## config.mk

```make
export PLATFORM = asap7
export DESIGN_NAME = sort_engine_flat
export DESIGN_NICKNAME = d
export VERILOG_FILES = /design/src/rtl/sort_if.sv /design/src/rtl/sort_engine.sv /design/src/flat_wrapper.sv
export SDC_FILE = /design/constraint.sdc
export NUM_CORES = 1
export LEC_CHECK = 0
export BUFFER_PORTS_ARGS = -buffer_cell BUFx2_ASAP7_75t_R
export CORE_MARGIN = 1
export CORE_UTILIZATION = 45
export CORNER = BC
export CTS_CLUSTER_DIAMETER = 20
export DETAILED_ROUTE_END_ITERATION = 12
export GPL_TIMING_DRIVEN = 0
export SYNTH_ARGS = -nofsm -noshare
export SYNTH_HDL_FRONTEND = slang
export SYNTH_SLANG_ARGS = --single-unit
```

## constraint.sdc

```tcl
# times in ps, capacitances in fF
create_clock -name clk -period 580 [get_ports clk]
set_input_delay 116 -clock clk [delete_from_list [all_inputs] [get_ports clk]]
set_output_delay 116 -clock clk [all_outputs]
set_load 0.5 [all_outputs]
```

## src/rtl/sort_if.sv

```systemverilog
// Host-side port bundle of sort_engine: load/readback port, start/order control and status.
// Handshake: start and wr are single-cycle strobes that take effect only at an edge where ready=1.
interface sort_if #(
  parameter int WIDTH = 8,
  parameter int DEPTH = 8,
  parameter int AW    = $clog2(DEPTH)
) ();
  logic             start;
  logic             desc;
  logic             wr;
  logic [AW-1:0]    addr;
  logic [WIDTH-1:0] datain;
  logic [WIDTH-1:0] dataout;
  logic             ready;
  logic [AW-1:0]    swap_cnt;

  modport master (
    output start, desc, wr, addr, datain,
    input  dataout, ready, swap_cnt
  );

  modport slave (
    input  start, desc, wr, addr, datain,
    output dataout, ready, swap_cnt
  );
endinterface

```

## src/rtl/sort_engine.sv

```systemverilog
// In-place selection sorter over a DEPTH x WIDTH register array with runtime order,
// optional signed compare and a per-sort swap counter.
module sort_engine #(
    parameter int WIDTH  = 8,
    parameter int DEPTH  = 8,
    parameter bit SIGNED = 1'b0
) (
    input  logic       clk,
    input  logic       rst,
    sort_if.slave      bus,
    output logic [1:0] dbg_state
);

    localparam int AW = $clog2(DEPTH);
    localparam logic [AW:0]   DEPTH_W = (AW+1)'(DEPTH);
    localparam logic [AW-1:0] LAST_I  = AW'(DEPTH - 2);
    localparam logic [AW-1:0] LAST_J  = AW'(DEPTH - 1);

    typedef enum logic [1:0] {
        IDLE  = 2'd0,
        OUTER = 2'd1,
        INNER = 2'd2,
        SWAP  = 2'd3
    } state_t;

    state_t state, state_n;

    logic [WIDTH-1:0] mem [DEPTH];
    logic [WIDTH-1:0] best;
    logic [WIDTH-1:0] cand;
    logic [AW-1:0]    i, j, bi;
    logic [AW-1:0]    bi_final;
    logic [AW-1:0]    swap_cnt;
    logic [WIDTH-1:0] dataout;
    logic             ready;
    logic             desc_q;
    logic             addr_ok;
    logic             lt, gt, take;
    logic             last_j, last_i;

    assign addr_ok   = {1'b0, bus.addr} < DEPTH_W;
    assign last_j    = (j == LAST_J);
    assign last_i    = (i == LAST_I);
    assign cand      = mem[j];

    assign bus.dataout  = dataout;
    assign bus.ready    = ready;
    assign bus.swap_cnt = swap_cnt;
    assign dbg_state    = state;

    // Strict compare against the running best keeps the lowest index among equal keys.
    always_comb begin
        lt = 1'b0;
        gt = 1'b0;
        if (SIGNED) begin
            lt = $signed(cand) < $signed(best);
            gt = $signed(cand) > $signed(best);
        end else begin
            lt = cand < best;
            gt = cand > best;
        end
        take     = desc_q ? gt : lt;
        bi_final = take ? j : bi;
    end

    always_comb begin
        state_n = state;
        case (state)
            IDLE: begin
                if (bus.start) begin
                    state_n = OUTER;
                end
            end
            OUTER: begin
                state_n = INNER;
            end
            INNER: begin
                if (last_j) begin
                    if (bi_final != i) begin
                        state_n = SWAP;
                    end else if (last_i) begin
                        state_n = IDLE;
                    end else begin
                        state_n = OUTER;
                    end
                end
            end
            SWAP: begin
                state_n = last_i ? IDLE : OUTER;
            end
            default: begin
                state_n = IDLE;
            end
        endcase
    end

    always_ff @(posedge clk) begin
        if (rst) begin
            for (int k = 0; k < DEPTH; k++) begin
                mem[k] <= '0;
            end
            state    <= IDLE;
            dataout  <= '0;
            ready    <= 1'b1;
            swap_cnt <= '0;
            desc_q   <= 1'b0;
            best     <= '0;
            i        <= '0;
            j        <= '0;
            bi       <= '0;
        end else begin
            state <= state_n;
            case (state)
                IDLE: begin
                    if (bus.start) begin
                        desc_q   <= bus.desc;
                        i        <= '0;
                        swap_cnt <= '0;
                        ready    <= 1'b0;
                    end else if (bus.wr) begin
                        if (addr_ok) begin
                            mem[bus.addr] <= bus.datain;
                        end
                    end else begin
                        dataout <= addr_ok ? mem[bus.addr] : '0;
                    end
                end
                OUTER: begin
                    best <= mem[i];
                    bi   <= i;
                    j    <= i + AW'(1);
                end
                INNER: begin
                    if (take) begin
                        best <= cand;
                    end
                    bi <= bi_final;
                    if (!last_j) begin
                        j <= j + AW'(1);
                    end else if (bi_final == i) begin
                        // No swap needed: the NEXT decision happens in this cycle.
                        if (last_i) begin
                            ready <= 1'b1;
                        end else begin
                            i <= i + AW'(1);
                        end
                    end
                end
                SWAP: begin
                    mem[i]   <= mem[bi];
                    mem[bi]  <= mem[i];
                    swap_cnt <= swap_cnt + AW'(1);
                    if (last_i) begin
                        ready <= 1'b1;
                    end else begin
                        i <= i + AW'(1);
                    end
                end
                default: begin
                    ready <= 1'b1;
                end
            endcase
        end
    end

endmodule

```

## src/flat_wrapper.sv

```systemverilog
// flat-port wrapper written by rule: the top's interface ports become plain ports
module sort_engine_flat 
#(
    parameter int WIDTH  = 8,
    parameter int DEPTH  = 8,
    parameter bit SIGNED = 1'b0
)
  (clk, rst, dbg_state, bus_start, bus_desc, bus_wr, bus_addr, bus_datain, bus_dataout, bus_ready, bus_swap_cnt);
  sort_if #(.WIDTH(WIDTH), .DEPTH(DEPTH)) bus_i ();
  input  logic clk;
  input  logic rst;
  output logic [1:0] dbg_state;
  input wire logic [$bits(bus_i.start)-1:0] bus_start;
  input wire logic [$bits(bus_i.desc)-1:0] bus_desc;
  input wire logic [$bits(bus_i.wr)-1:0] bus_wr;
  input wire logic [$bits(bus_i.addr)-1:0] bus_addr;
  input wire logic [$bits(bus_i.datain)-1:0] bus_datain;
  output wire logic [$bits(bus_i.dataout)-1:0] bus_dataout;
  output wire logic [$bits(bus_i.ready)-1:0] bus_ready;
  output wire logic [$bits(bus_i.swap_cnt)-1:0] bus_swap_cnt;
  assign bus_i.start = bus_start;
  assign bus_i.desc = bus_desc;
  assign bus_i.wr = bus_wr;
  assign bus_i.addr = bus_addr;
  assign bus_i.datain = bus_datain;
  assign bus_dataout = bus_i.dataout;
  assign bus_ready = bus_i.ready;
  assign bus_swap_cnt = bus_i.swap_cnt;
  sort_engine #(.WIDTH(WIDTH), .DEPTH(DEPTH), .SIGNED(SIGNED)) u_core (.clk(clk), .rst(rst), .bus(bus_i), .dbg_state(dbg_state));
endmodule
```

==> impl_metrics.py, run 1 <==
metrics = {
    "sta": {
        "slew_headroom": 0.803,
        "timing.fmax_mhz": 2300,
        "finalCritPeriodShare": 0.748,
        "fin_worst_skew_ps": 6.69,
        "rsz0062_at_grt": "no",
        "hold_viol_final": 0,
        "fin_ws_ps": 146,
        "fin_crit_ps": 434,
        "setup_viol": 0,
        "drv_slew": 0,
        "tightest_slew_ps": 63.0,
        "finalSetupTns_ps": 0,
    },
    "route": {
        "drt_iter0_markers": 363,
        "postRouteAntennaNets": 0,
        "wl_m4_um": 375,
        "m2Wirelength_mm": 1.51,
        "post_drt_wl_per_cell_um": 2.95,
        "drc": 0,
        "wl_m3_mm": 1.52,
        "avgViaCountPerCell": 8.57,
        "routed_wl_mm": 3.45,
        "dr.pass1.iters": 6,
        "top_layer_used": "M5",
        "vias": 10000,
    },
    "min_path": {
        "hold-path-cell-count": 2,
        "min_from": "u_core.bus.dataout[6]",
        "hp-class": "flop to flop",
        "min_to": "u_core.bus.dataout[6]",
    },
    "cts": {
        "clk-insertion-delay-late_ps": 55,
        "clk_pin_slew_worst_paths_ps": 28,
        "numCtsBuffers": 9,
        "cts_sinks": 105,
        "cts_tree": "done",
        "postCtsSetupBuffers": 0,
        "ctsLongestPathBuffers": 2,
        "cts_resized": 0,
        "h-tree-depth": 3,
        "clock_tree.root_cell": "BUFx4",
        "cts-hold-fix-buffers": 0,
    },
    "die": {
        "die_area_um2": 328,
        "boundaryPins": 30,
        "dieWidth_um": 18.1,
        "initial_utilization": 0.457,
        "coreArea_um2": 255,
        "row_count": 59,
        "dieHeight_um": 18.1,
    },
    "worst_setup_path": {
        "r2r_slack_ps": 146,
        "cp.arrival_ps": 475,
        "cp_max_fo": 10,
        "r2r_cells": 15,
        "crit_required_ps": 621,
        "worstSetupEndpointType": "flop",
        "critical_path_class": "flop to flop",
        "cp-start-kind": "flop",
    },
    "power_and_ir_drop": {
        "peakVddDrop_mv": 6.51,
        "leakagePower_nw": 88.2,
        "power_density_nw_per_um2": 11000,
    },
    "logic_synthesis": {
        "synth_area_per_cell_um2": 0.116,
        "yosysTopAreaCell": "DFFHQNx1",
        "ys.flop_type": "DFFHQNx1",
        "netlist_instances": 1006,
        "yosysUniqueCellTypes": 41,
        "synth_common_cells": "150 x NAND2x1, 136 x OA211x2, 105 x DFFHQNx1",
        "ys_seq_area_frac": 0.262,
        "ys_ff_latch": 105,
        "synth_nets": 1022,
        "ys_warn_count": 1,
        "synth.most_common_cell": "NAND2x1",
        "syn_area_um2": 117,
        "synth_area_leaders": "DFFHQNx1 26%, OA211x2 14%, NAND2x1 11%, AO221x1 8.1%, NOR2x1 6.7%",
        "async_flop_share": 0,
        "synth_top_area_frac": 0.262,
    },
    "cells_and_area": {
        "final_net_count": 1061,
        "num_antenna_cells": 0,
        "syn_to_final_growth_pct": 7.09,
        "drive_gt1_frac": 0.326,
    },
    "global_routing": {
        "grt.total_usage": 0.124,
        "grt_pass1_vias": 8022,
        "grt_overflow_total": 0,
        "grt_pass1_wl_mm": 4.93,
        "grt_start_max_net_pins": 22,
    },
    "placement": {
        "dp_slack_ps": 160,
        "gp_congestion": 0.646,
        "hpwl_mm": 2.73,
        "portBuffers": 28,
    },
    "status": {
        "status": "finished clean",
    },
    "job": {
        "cap_violations": 0,
    },
}
## sequential cells by signal (all words and copies together) (netlist names), named ones only
| signal | flops |
|---|---|
| u_core.j | 3 |
| u_core.dbg_state | 2 |
| u_core.bus.swap_cnt | 3 |
| u_core.bus.dataout | 8 |
| u_core.bi | 3 |
| u_core.i | 3 |
| u_core.mem | 64 |
| u_core.best | 8 |
| u_core.desc_q | 1 |
| u_core.bus.ready | 1 |
## worst max-delay path by stage
| stage | start | to | slack, ps | cells past startpoint |
|---|---|---|---|---|
| final | flop | flop | 146 | 15 |
| after detailed placement | flop | flop | 160 | 15 |
| after global routing | flop | flop | 137 | 15 |
| after CTS | flop | u_core.i[1] | 153 | 15 |
| after floorplan | flop | flop | 188 | 15 |
| after global placement | flop | flop | 157 | 15 |
## critical path, stage by stage, from the launching register on
cell and delay, ps:
DFFHQNx1 47, BUFx12f 17, BUFx12f 20, NAND2x1 6, OA211x2 27, OR3x1 24, AND2x2 19, XOR2x2 27
AND4x2 36, NAND3x2 20, OA211x2 36, OR2x2 16, OR5x1 36, OA21x2 27, OR5x1 38, OAI21x1 9
## stage by stage
| stage | area (µm²) | total power, W | cells | utilization | hold WS, ps |
|---|---|---|---|---|---|
| 2_1_floorplan | 117 | 0.00108 | 1006 | - | 43.7 |
| 3_3_place_gp | 122 | 0.00118 | 1152 | 0.479 | 45.3 |
| 3_5_place_dp | 122 | 0.00118 | 1152 | 0.479 | 45.0 |
| 4_1_cts | 125 | 0.00137 | 1168 | 0.490 | 46.0 |
| 5_1_grt | 125 | 0.00141 | 1168 | 0.490 | 47.7 |
| 6_report | 125 | 0.00137 | 1168 | 0.490 | 46.1 |
## placed cells by master, fill, tap and decap left out, types with 3 or more instances in the layout
master and n:
OA21x2 22, OA211x2 136, AO221x1 65, BUFx2 89, BUFx6f 6, OR2x2 13
OR4x1 5, AND2x2 21, BUFx4 10, BUFx5 3, AOI211x1 4, BUFx12f 5
NOR2x1 89, INVx1 93, OR3x1 65, DFFHQNx1 105, AOI21x1 6, XNOR2x2 4
AO21x2 3, NAND2x1 150, OR5x1 3, AND4x1 5, AND3x1 46, AO21x1 61
BUFx3 7, OAI21x1 6
## final cells by class
type / count / area (µm²)
inverters: 94 / 4.13
clock buffers: 10 / 1.36
clock inverters: 6 / 1.44
fillers: 1461 / 130
repair buffers: 28 / 2.04
flip-flops and latches: 105 / 30.6
multi-input cells: 723 / 74.2
well taps: 118 / 3.44
plain buffers: 84 / 7.90
## where the power goes
| part | switching (W) | internal [W] | total [W] |
|---|---|---|---|
| Combinational | 0.000435 | 0.000375 | 0.000810 |
| Sequential | 0.0000352 | 0.000333 | 0.000368 |
| Clock | 0.000121 | 0.0000750 | 0.000196 |
## cell families (layout without fill, tap and decap cells)
family / count (synthesis) / in the layout / share of synthesized area
flops: 105 / 105 / 0.262
fa+ha+maj: 2 / 2 / 0.00225
simple gates: 404 / 404 / 0.309
buf+inv: 178 / 222 / 0.103
compound gates: 309 / 309 / 0.312
xor+xnor: 8 / 8 / 0.0112
## metal layers
metal	global-route usage	up-vias
M4	0.0214	48
M7	0	-
M6	0	0
M1	-	3654
M3	0.228	791
M2	0.340	5517
M5	0.0163	0
(Power assumes the default switching activity.)
==> run 2, diff against run 1 <==
--- a/config.mk
+++ b/config.mk
@@ -12,6 +12,7 @@
 export CTS_CLUSTER_DIAMETER = 20
 export DETAILED_ROUTE_END_ITERATION = 12
 export GPL_TIMING_DRIVEN = 0
+export PLACE_DENSITY = 0.66
 export SYNTH_ARGS = -nofsm -noshare
 export SYNTH_HDL_FRONTEND = slang
 export SYNTH_SLANG_ARGS = --single-unit
==> constraint.sdc (replaced) <==
# times in ps, capacitances in fF
create_clock -name clk -period 370 [get_ports clk]
set_input_delay 74 -clock clk [delete_from_list [all_inputs] [get_ports clk]]
set_output_delay 74 -clock clk [all_outputs]
set_load 0.5 [all_outputs]
==> run 2 against run 1 <==
The run now ends with negative setup slack unresolved. Routed wire length increased by 2.9%. Count of clock-buffer cells in the layout is 4 higher. Sequential power up 57%. Core utilization grew 1.1 points. Flip-flop and latch count did not move. Non-clock buffer count is 21 higher. Sequential share of layout area shrank 0.52 points. Power rose by 70%. Combinational power increased by 73%. Cell area up 2.2%. First-iteration DRC count is 10% lower. Largest cell class unchanged. Largest power group unchanged.
==> impl_metrics.py, run 2 (synthesized netlist as in run 1, its figures left out) <==
metrics = {
    "status": {
        "status": "finished with violations",
        "violations": "negative setup slack",
    },
    "worst_setup_path": {
        "crit_required_ps": 411,
        "cp-start-kind": "flop",
        "cp_max_fo": 8,
        "r2r_cells": 17,
        "critical_path_class": "flop to flop",
        "cp.arrival_ps": 451,
        "r2r_slack_ps": -40,
        "worstSetupEndpointType": "flop",
    },
    "route": {
        "top_layer_used": "M5",
        "dr.pass1.iters": 4,
        "avgViaCountPerCell": 8.68,
        "m2Wirelength_mm": 1.32,
        "post_drt_wl_per_cell_um": 2.99,
        "vias": 10300,
        "wl_m4_um": 520,
        "drt_iter0_markers": 325,
        "postRouteAntennaNets": 0,
        "wl_m3_mm": 1.60,
        "routed_wl_mm": 3.55,
        "drc": 0,
    },
    "cts": {
        "cts_sinks": 105,
        "numCtsBuffers": 9,
        "h-tree-depth": 3,
        "clock_tree.root_cell": "BUFx4",
        "cts-hold-fix-buffers": 0,
        "ctsLongestPathBuffers": 2,
        "clk_pin_slew_worst_paths_ps": 26,
        "clk-insertion-delay-late_ps": 55,
        "cts_tree": "done",
    },
    "cells_and_area": {
        "drive_gt1_frac": 0.343,
        "syn_to_final_growth_pct": 9.41,
        "largest_reg_flops": 64,
        "final_net_count": 1082,
        "largestRegisters": "u_core.mem (64), u_core.best (8), u_core.bus.dataout (8)",
        "fillers": 1393,
        "layout_common_cells": "149 x NAND2x1, 136 x OA211x2, 105 x DFFHQNx1",
        "layout.cells.most_common": "NAND2x1",
        "num_antenna_cells": 0,
        "largest_register": "u_core.mem",
    },
    "placement": {
        "hpwl_mm": 2.66,
        "gp_congestion": 0.637,
        "portBuffers": 28,
        "dp_slack_ps": -44.4,
    },
    "die": {
        "row_count": 59,
        "dieHeight_um": 18.1,
        "initial_utilization": 0.457,
        "boundaryPins": 30,
        "dieWidth_um": 18.1,
        "coreArea_um2": 255,
        "die_area_um2": 328,
    },
    "sta": {
        "rsz0062_at_grt": "yes",
        "finalSetupTns_ps": -411,
        "drv_slew": 0,
        "fin_worst_skew_ps": 5.90,
        "setup_viol": 21,
        "hold_viol_final": 0,
        "hold_slack_ps": 38.0,
        "fin_ws_ps": -39.7,
        "finalCritPeriodShare": 1.11,
        "fin_crit_ps": 410,
        "tightest_slew_ps": 63.2,
        "timing.fmax_mhz": 2440,
        "slew_headroom": 0.803,
    },
    "global_routing": {
        "grt_pass1_wl_mm": 5.11,
        "grt_overflow_total": 0,
        "grt.total_usage": 0.128,
        "grt_pass1_vias": 8461,
        "grt_start_max_net_pins": 19,
    },
    "min_path": {
        "min_to": "u_core.desc_q",
        "min_from": "bus_desc",
        "hold-path-cell-count": 2,
        "hp-class": "input port to flop",
    },
    "power_and_ir_drop": {
        "power_density_nw_per_um2": 18300,
        "peakVddDrop_mv": 10.9,
        "leakagePower_nw": 91.9,
    },
    "job": {
        "cap_violations": 0,
    },
}
==> run 2: changes by cell type in the layout (fill, tap and decap cells not counted), sizes merged <==
cell / before / now
BUF: 122 / 147
INV: 97 / 95
CKINVDC: 3 / 1
==> run 2: critical path, stage by stage, from the launching register on <==
cell and delay (ps):
DFFHQNx1 45, BUFx12 24, BUFx6f 18, BUFx3 13
NAND2x1 6, OA21x2 13, AO21x2 20, OR3x1 24
AND4x2 19, AO32x2 26, AO21x2 21, BUFx3 17
OA211x2 27, OR2x2 16, OR5x1 35, OA21x2 26
OR5x1 32, OAI21x1 9
==> run 2: how the worst max path moves through the flow <==
| stage | from | end | slack, ps |
|---|---|---|---|
| after floorplan | flop | flop | -17 |
| after global placement | flop | flop | -43 |
| after detailed placement | flop | flop | -44 |
| after CTS | flop | flop | -37 |
| after global routing | flop | flop | -50 |
| final | flop | flop | -40 |
==> run 2: cell type report <==
cell class	count	area [µm²]	share of cell area
Buffer	83	8.05	0.0630
Clock buffer	14	2.58	0.0202
Clock inverter	2	0.496	0.00388
Inverter	94	4.13	0.0323
Multi-Input combinational cell	723	74.3	0.581
Sequential cell	105	30.6	0.240
Tap cell	118	3.44	0.0269
Timing Repair Buffer	50	4.23	0.0331
==> run 2: repair_timing <==
item	4_1_cts	5_1_grt
pin swaps	20	1
setup buffers	15	0
setup endpoints to repair	17	21
cloned	7	0
resized for setup	15	1
hold endpoints to repair	0	0
==> run 2: per-layer routing <==
| metal | vias up | track usage |
|---|---|---|
| M1 | 3696 | - |
| M2 | 5537 | 0.326 |
| M4 | 84 | 0.0307 |
| M3 | 1005 | 0.240 |
| M6 | 0 | 0 |
| M5 | 0 | 0.0306 |
| M7 | - | 0 |
==> run 2: power breakdown <==
group	leakage [nW]	internal, W	switching (W)
Combinational	72.0	0.000685	0.000711
Clock	2.62	0.000198	0.000166
Sequential	17.2	0.000522	0.0000546
==> run 2: metrics by stage <==
| stage | power [W] | area, µm² | instances | util |
|---|---|---|---|---|
| after floorplan | 0.00169 | 117 | 1006 | - |
| after global placement | 0.00184 | 122 | 1152 | 0.479 |
| after detailed placement | 0.00185 | 122 | 1152 | 0.479 |
| after CTS | 0.00232 | 128 | 1189 | 0.500 |
| after global routing | 0.00240 | 128 | 1189 | 0.500 |
| final | 0.00234 | 128 | 1189 | 0.500 |
==> run 3, diff against run 2 <==
--- a/config.mk
+++ b/config.mk
@@ -13,6 +13,7 @@
 export DETAILED_ROUTE_END_ITERATION = 12
 export GPL_TIMING_DRIVEN = 0
 export PLACE_DENSITY = 0.66
+export SKIP_CTS_REPAIR_TIMING = 1
 export SYNTH_ARGS = -nofsm -noshare
 export SYNTH_HDL_FRONTEND = slang
 export SYNTH_SLANG_ARGS = --single-unit
==> run 3 against run 2 <==
The flow still finishes with violations (negative setup slack). Register-to-register slack worse by 2 ps. Critical path type unchanged. Largest cell class unchanged. Clock power about the same. Largest power group unchanged. Global-route usage decreased by 0.24 points.
==> impl_metrics.py, run 3 (synthesized netlist as in run 1, its figures left out) <==
metrics = {
    "cells_and_area": {
        "layout_common_cells": "148 x NAND2x1, 136 x OA211x2, 105 x DFFHQNx1",
        "largest_register": "u_core.mem",
        "design_area_um2": 127,
        "num_antenna_cells": 0,
        "syn_to_final_growth_pct": 8.74,
        "stdcell_count": 1182,
        "layout.cells.most_common": "NAND2x1",
        "largestRegisters": "u_core.mem (64), u_core.best (8), u_core.bus.dataout (8)",
        "drive_gt1_frac": 0.339,
        "final_net_count": 1075,
        "largest_reg_flops": 64,
    },
    "sta": {
        "fin_ws_ps": -42.0,
        "timing.fmax_mhz": 2430,
        "tightest_slew_ps": 65.0,
        "hold_viol_final": 0,
        "finalSetupTns_ps": -322,
        "fin_worst_skew_ps": 5.28,
        "slew_headroom": 0.797,
        "rsz0062_at_grt": "yes",
        "finalCritPeriodShare": 1.11,
        "fin_crit_ps": 412,
        "drv_slew": 0,
        "setup_viol": 14,
    },
    "die": {
        "dieHeight_um": 18.1,
        "dieWidth_um": 18.1,
        "initial_utilization": 0.457,
        "boundaryPins": 30,
        "row_count": 59,
        "die_area_um2": 328,
        "coreArea_um2": 255,
    },
    "route": {
        "vias": 10300,
        "drc": 0,
        "post_drt_wl_per_cell_um": 2.97,
        "routed_wl_mm": 3.51,
        "dr.pass1.iters": 4,
        "postRouteAntennaNets": 0,
        "drt_iter0_markers": 398,
        "avgViaCountPerCell": 8.67,
    },
    "placement": {
        "dp_slack_ps": -44.4,
        "dp.cells": 1152,
        "hpwl_mm": 2.66,
        "dpl_cell_area_um2": 122,
        "gp_congestion": 0.637,
        "portBuffers": 28,
    },
    "worst_setup_path": {
        "critical_path_class": "flop to flop",
        "cp-start-kind": "flop",
        "cp_max_fo": 11,
        "cp_cell_sequence": "BUFx12, BUFx6f, NAND2x1, OA211x2, AO21x2, OR3x1, AND4x2, AO32x2, AO21x2, BUFx6f, OA211x2, OR2x2, OR5x1, OA21x2, BUFx6f, NOR3x2, AO221x1",
        "cp.arrival_ps": 458,
        "r2r_slack_ps": -42,
        "worstSetupEndpointType": "flop",
        "cpPeakStageDelay_ps": 42,
        "critPathSlowestCell": "DFFHQNx1",
        "cpMostUsedCell": "BUFx6f",
        "critPathTopFamily": "compound AO/OA/AOI/OAI gates",
        "crit_required_ps": 416,
        "path_buf_inv": 4,
    },
    "global_routing": {
        "grt_pass1_wl_mm": 5.01,
        "grt_overflow_total": 0,
        "grt.total_usage": 0.126,
        "grt_start_max_net_pins": 19,
        "grt_pass1_vias": 8236,
    },
    "cts": {
        "cts_tree": "done",
        "h-tree-depth": 3,
        "cts_sinks": 105,
        "clk_pin_slew_worst_paths_ps": 26,
        "clock_tree.root_cell": "BUFx4",
        "numCtsBuffers": 9,
        "ctsLongestPathBuffers": 2,
        "clk-insertion-delay-late_ps": 54,
    },
    "job": {
        "cap_violations": 0,
    },
    "status": {
        "violations": "negative setup slack",
        "status": "finished with violations",
    },
    "min_path": {
        "hp-class": "input port to flop",
    },
    "power_and_ir_drop": {
        "power_density_nw_per_um2": 18000,
        "peakVddDrop_mv": 10.3,
        "leakagePower_nw": 91.0,
    },
}
run 3: per-stage QoR:
step / total power, W / hold WS (ps) / utilization
detailed placement: 0.00185 / 44.7 / 0.479
finish: 0.00228 / 38.3 / 0.497
floorplan: 0.00169 / 43.7 / -
global route: 0.00235 / 36.7 / 0.497
CTS: 0.00220 / 37.4 / 0.491
global placement: 0.00184 / 44.9 / 0.479
run 3: final timing paths:
check / startpoint / to / depth (start not counted)
max: flop / u_core.bus.ready / 17
min: bus_desc / u_core.desc_q / 2
max reg2reg: flop / u_core.bus.ready / 17
min reg2reg: u_core.bus.dataout[6] / u_core.bus.dataout[6] / 2
run 3: worst register-to-register path: cells and delay by family (launching register included):
| family | cells | stage delay [ps] |
|---|---|---|
| AND/OR/NAND/NOR | 6 | 114 |
| buffers and inverters | 4 | 78 |
| AO/OA/AOI/OAI | 7 | 171 |
| flip-flops | 1 | 42 |
run 3: power breakdown:
| part | total, W | leakage, nW | internal (W) | switching, W |
|---|---|---|---|---|
| Sequential | 0.000575 | 17.2 | 0.000522 | 0.0000536 |
| Combinational | 0.00134 | 71.2 | 0.000648 | 0.000697 |
| Clock | 0.000364 | 2.62 | 0.000198 | 0.000166 |
| Total | 0.00228 | 91.0 | 0.00137 | 0.000917 |
run 3: final cells by class:
cell class	instances	area, µm²
fill	1394	128
clock buffer	14	2.58
sequential	105	30.6
inverter	94	4.13
clock inverter	2	0.496
buffer	83	7.93
timing repair buffer	43	3.50
tap	118	3.44
multi-input combinational	723	74.3
run 3: layer usage:
metal  share of wire  GRT usage  routed length [µm]
M7                 0          0                   0
M6                 0          0                   0
M5             0.025     0.0265                  88
M4              0.14     0.0313                 496
M3              0.45      0.233                1580
M2              0.38      0.325                1350
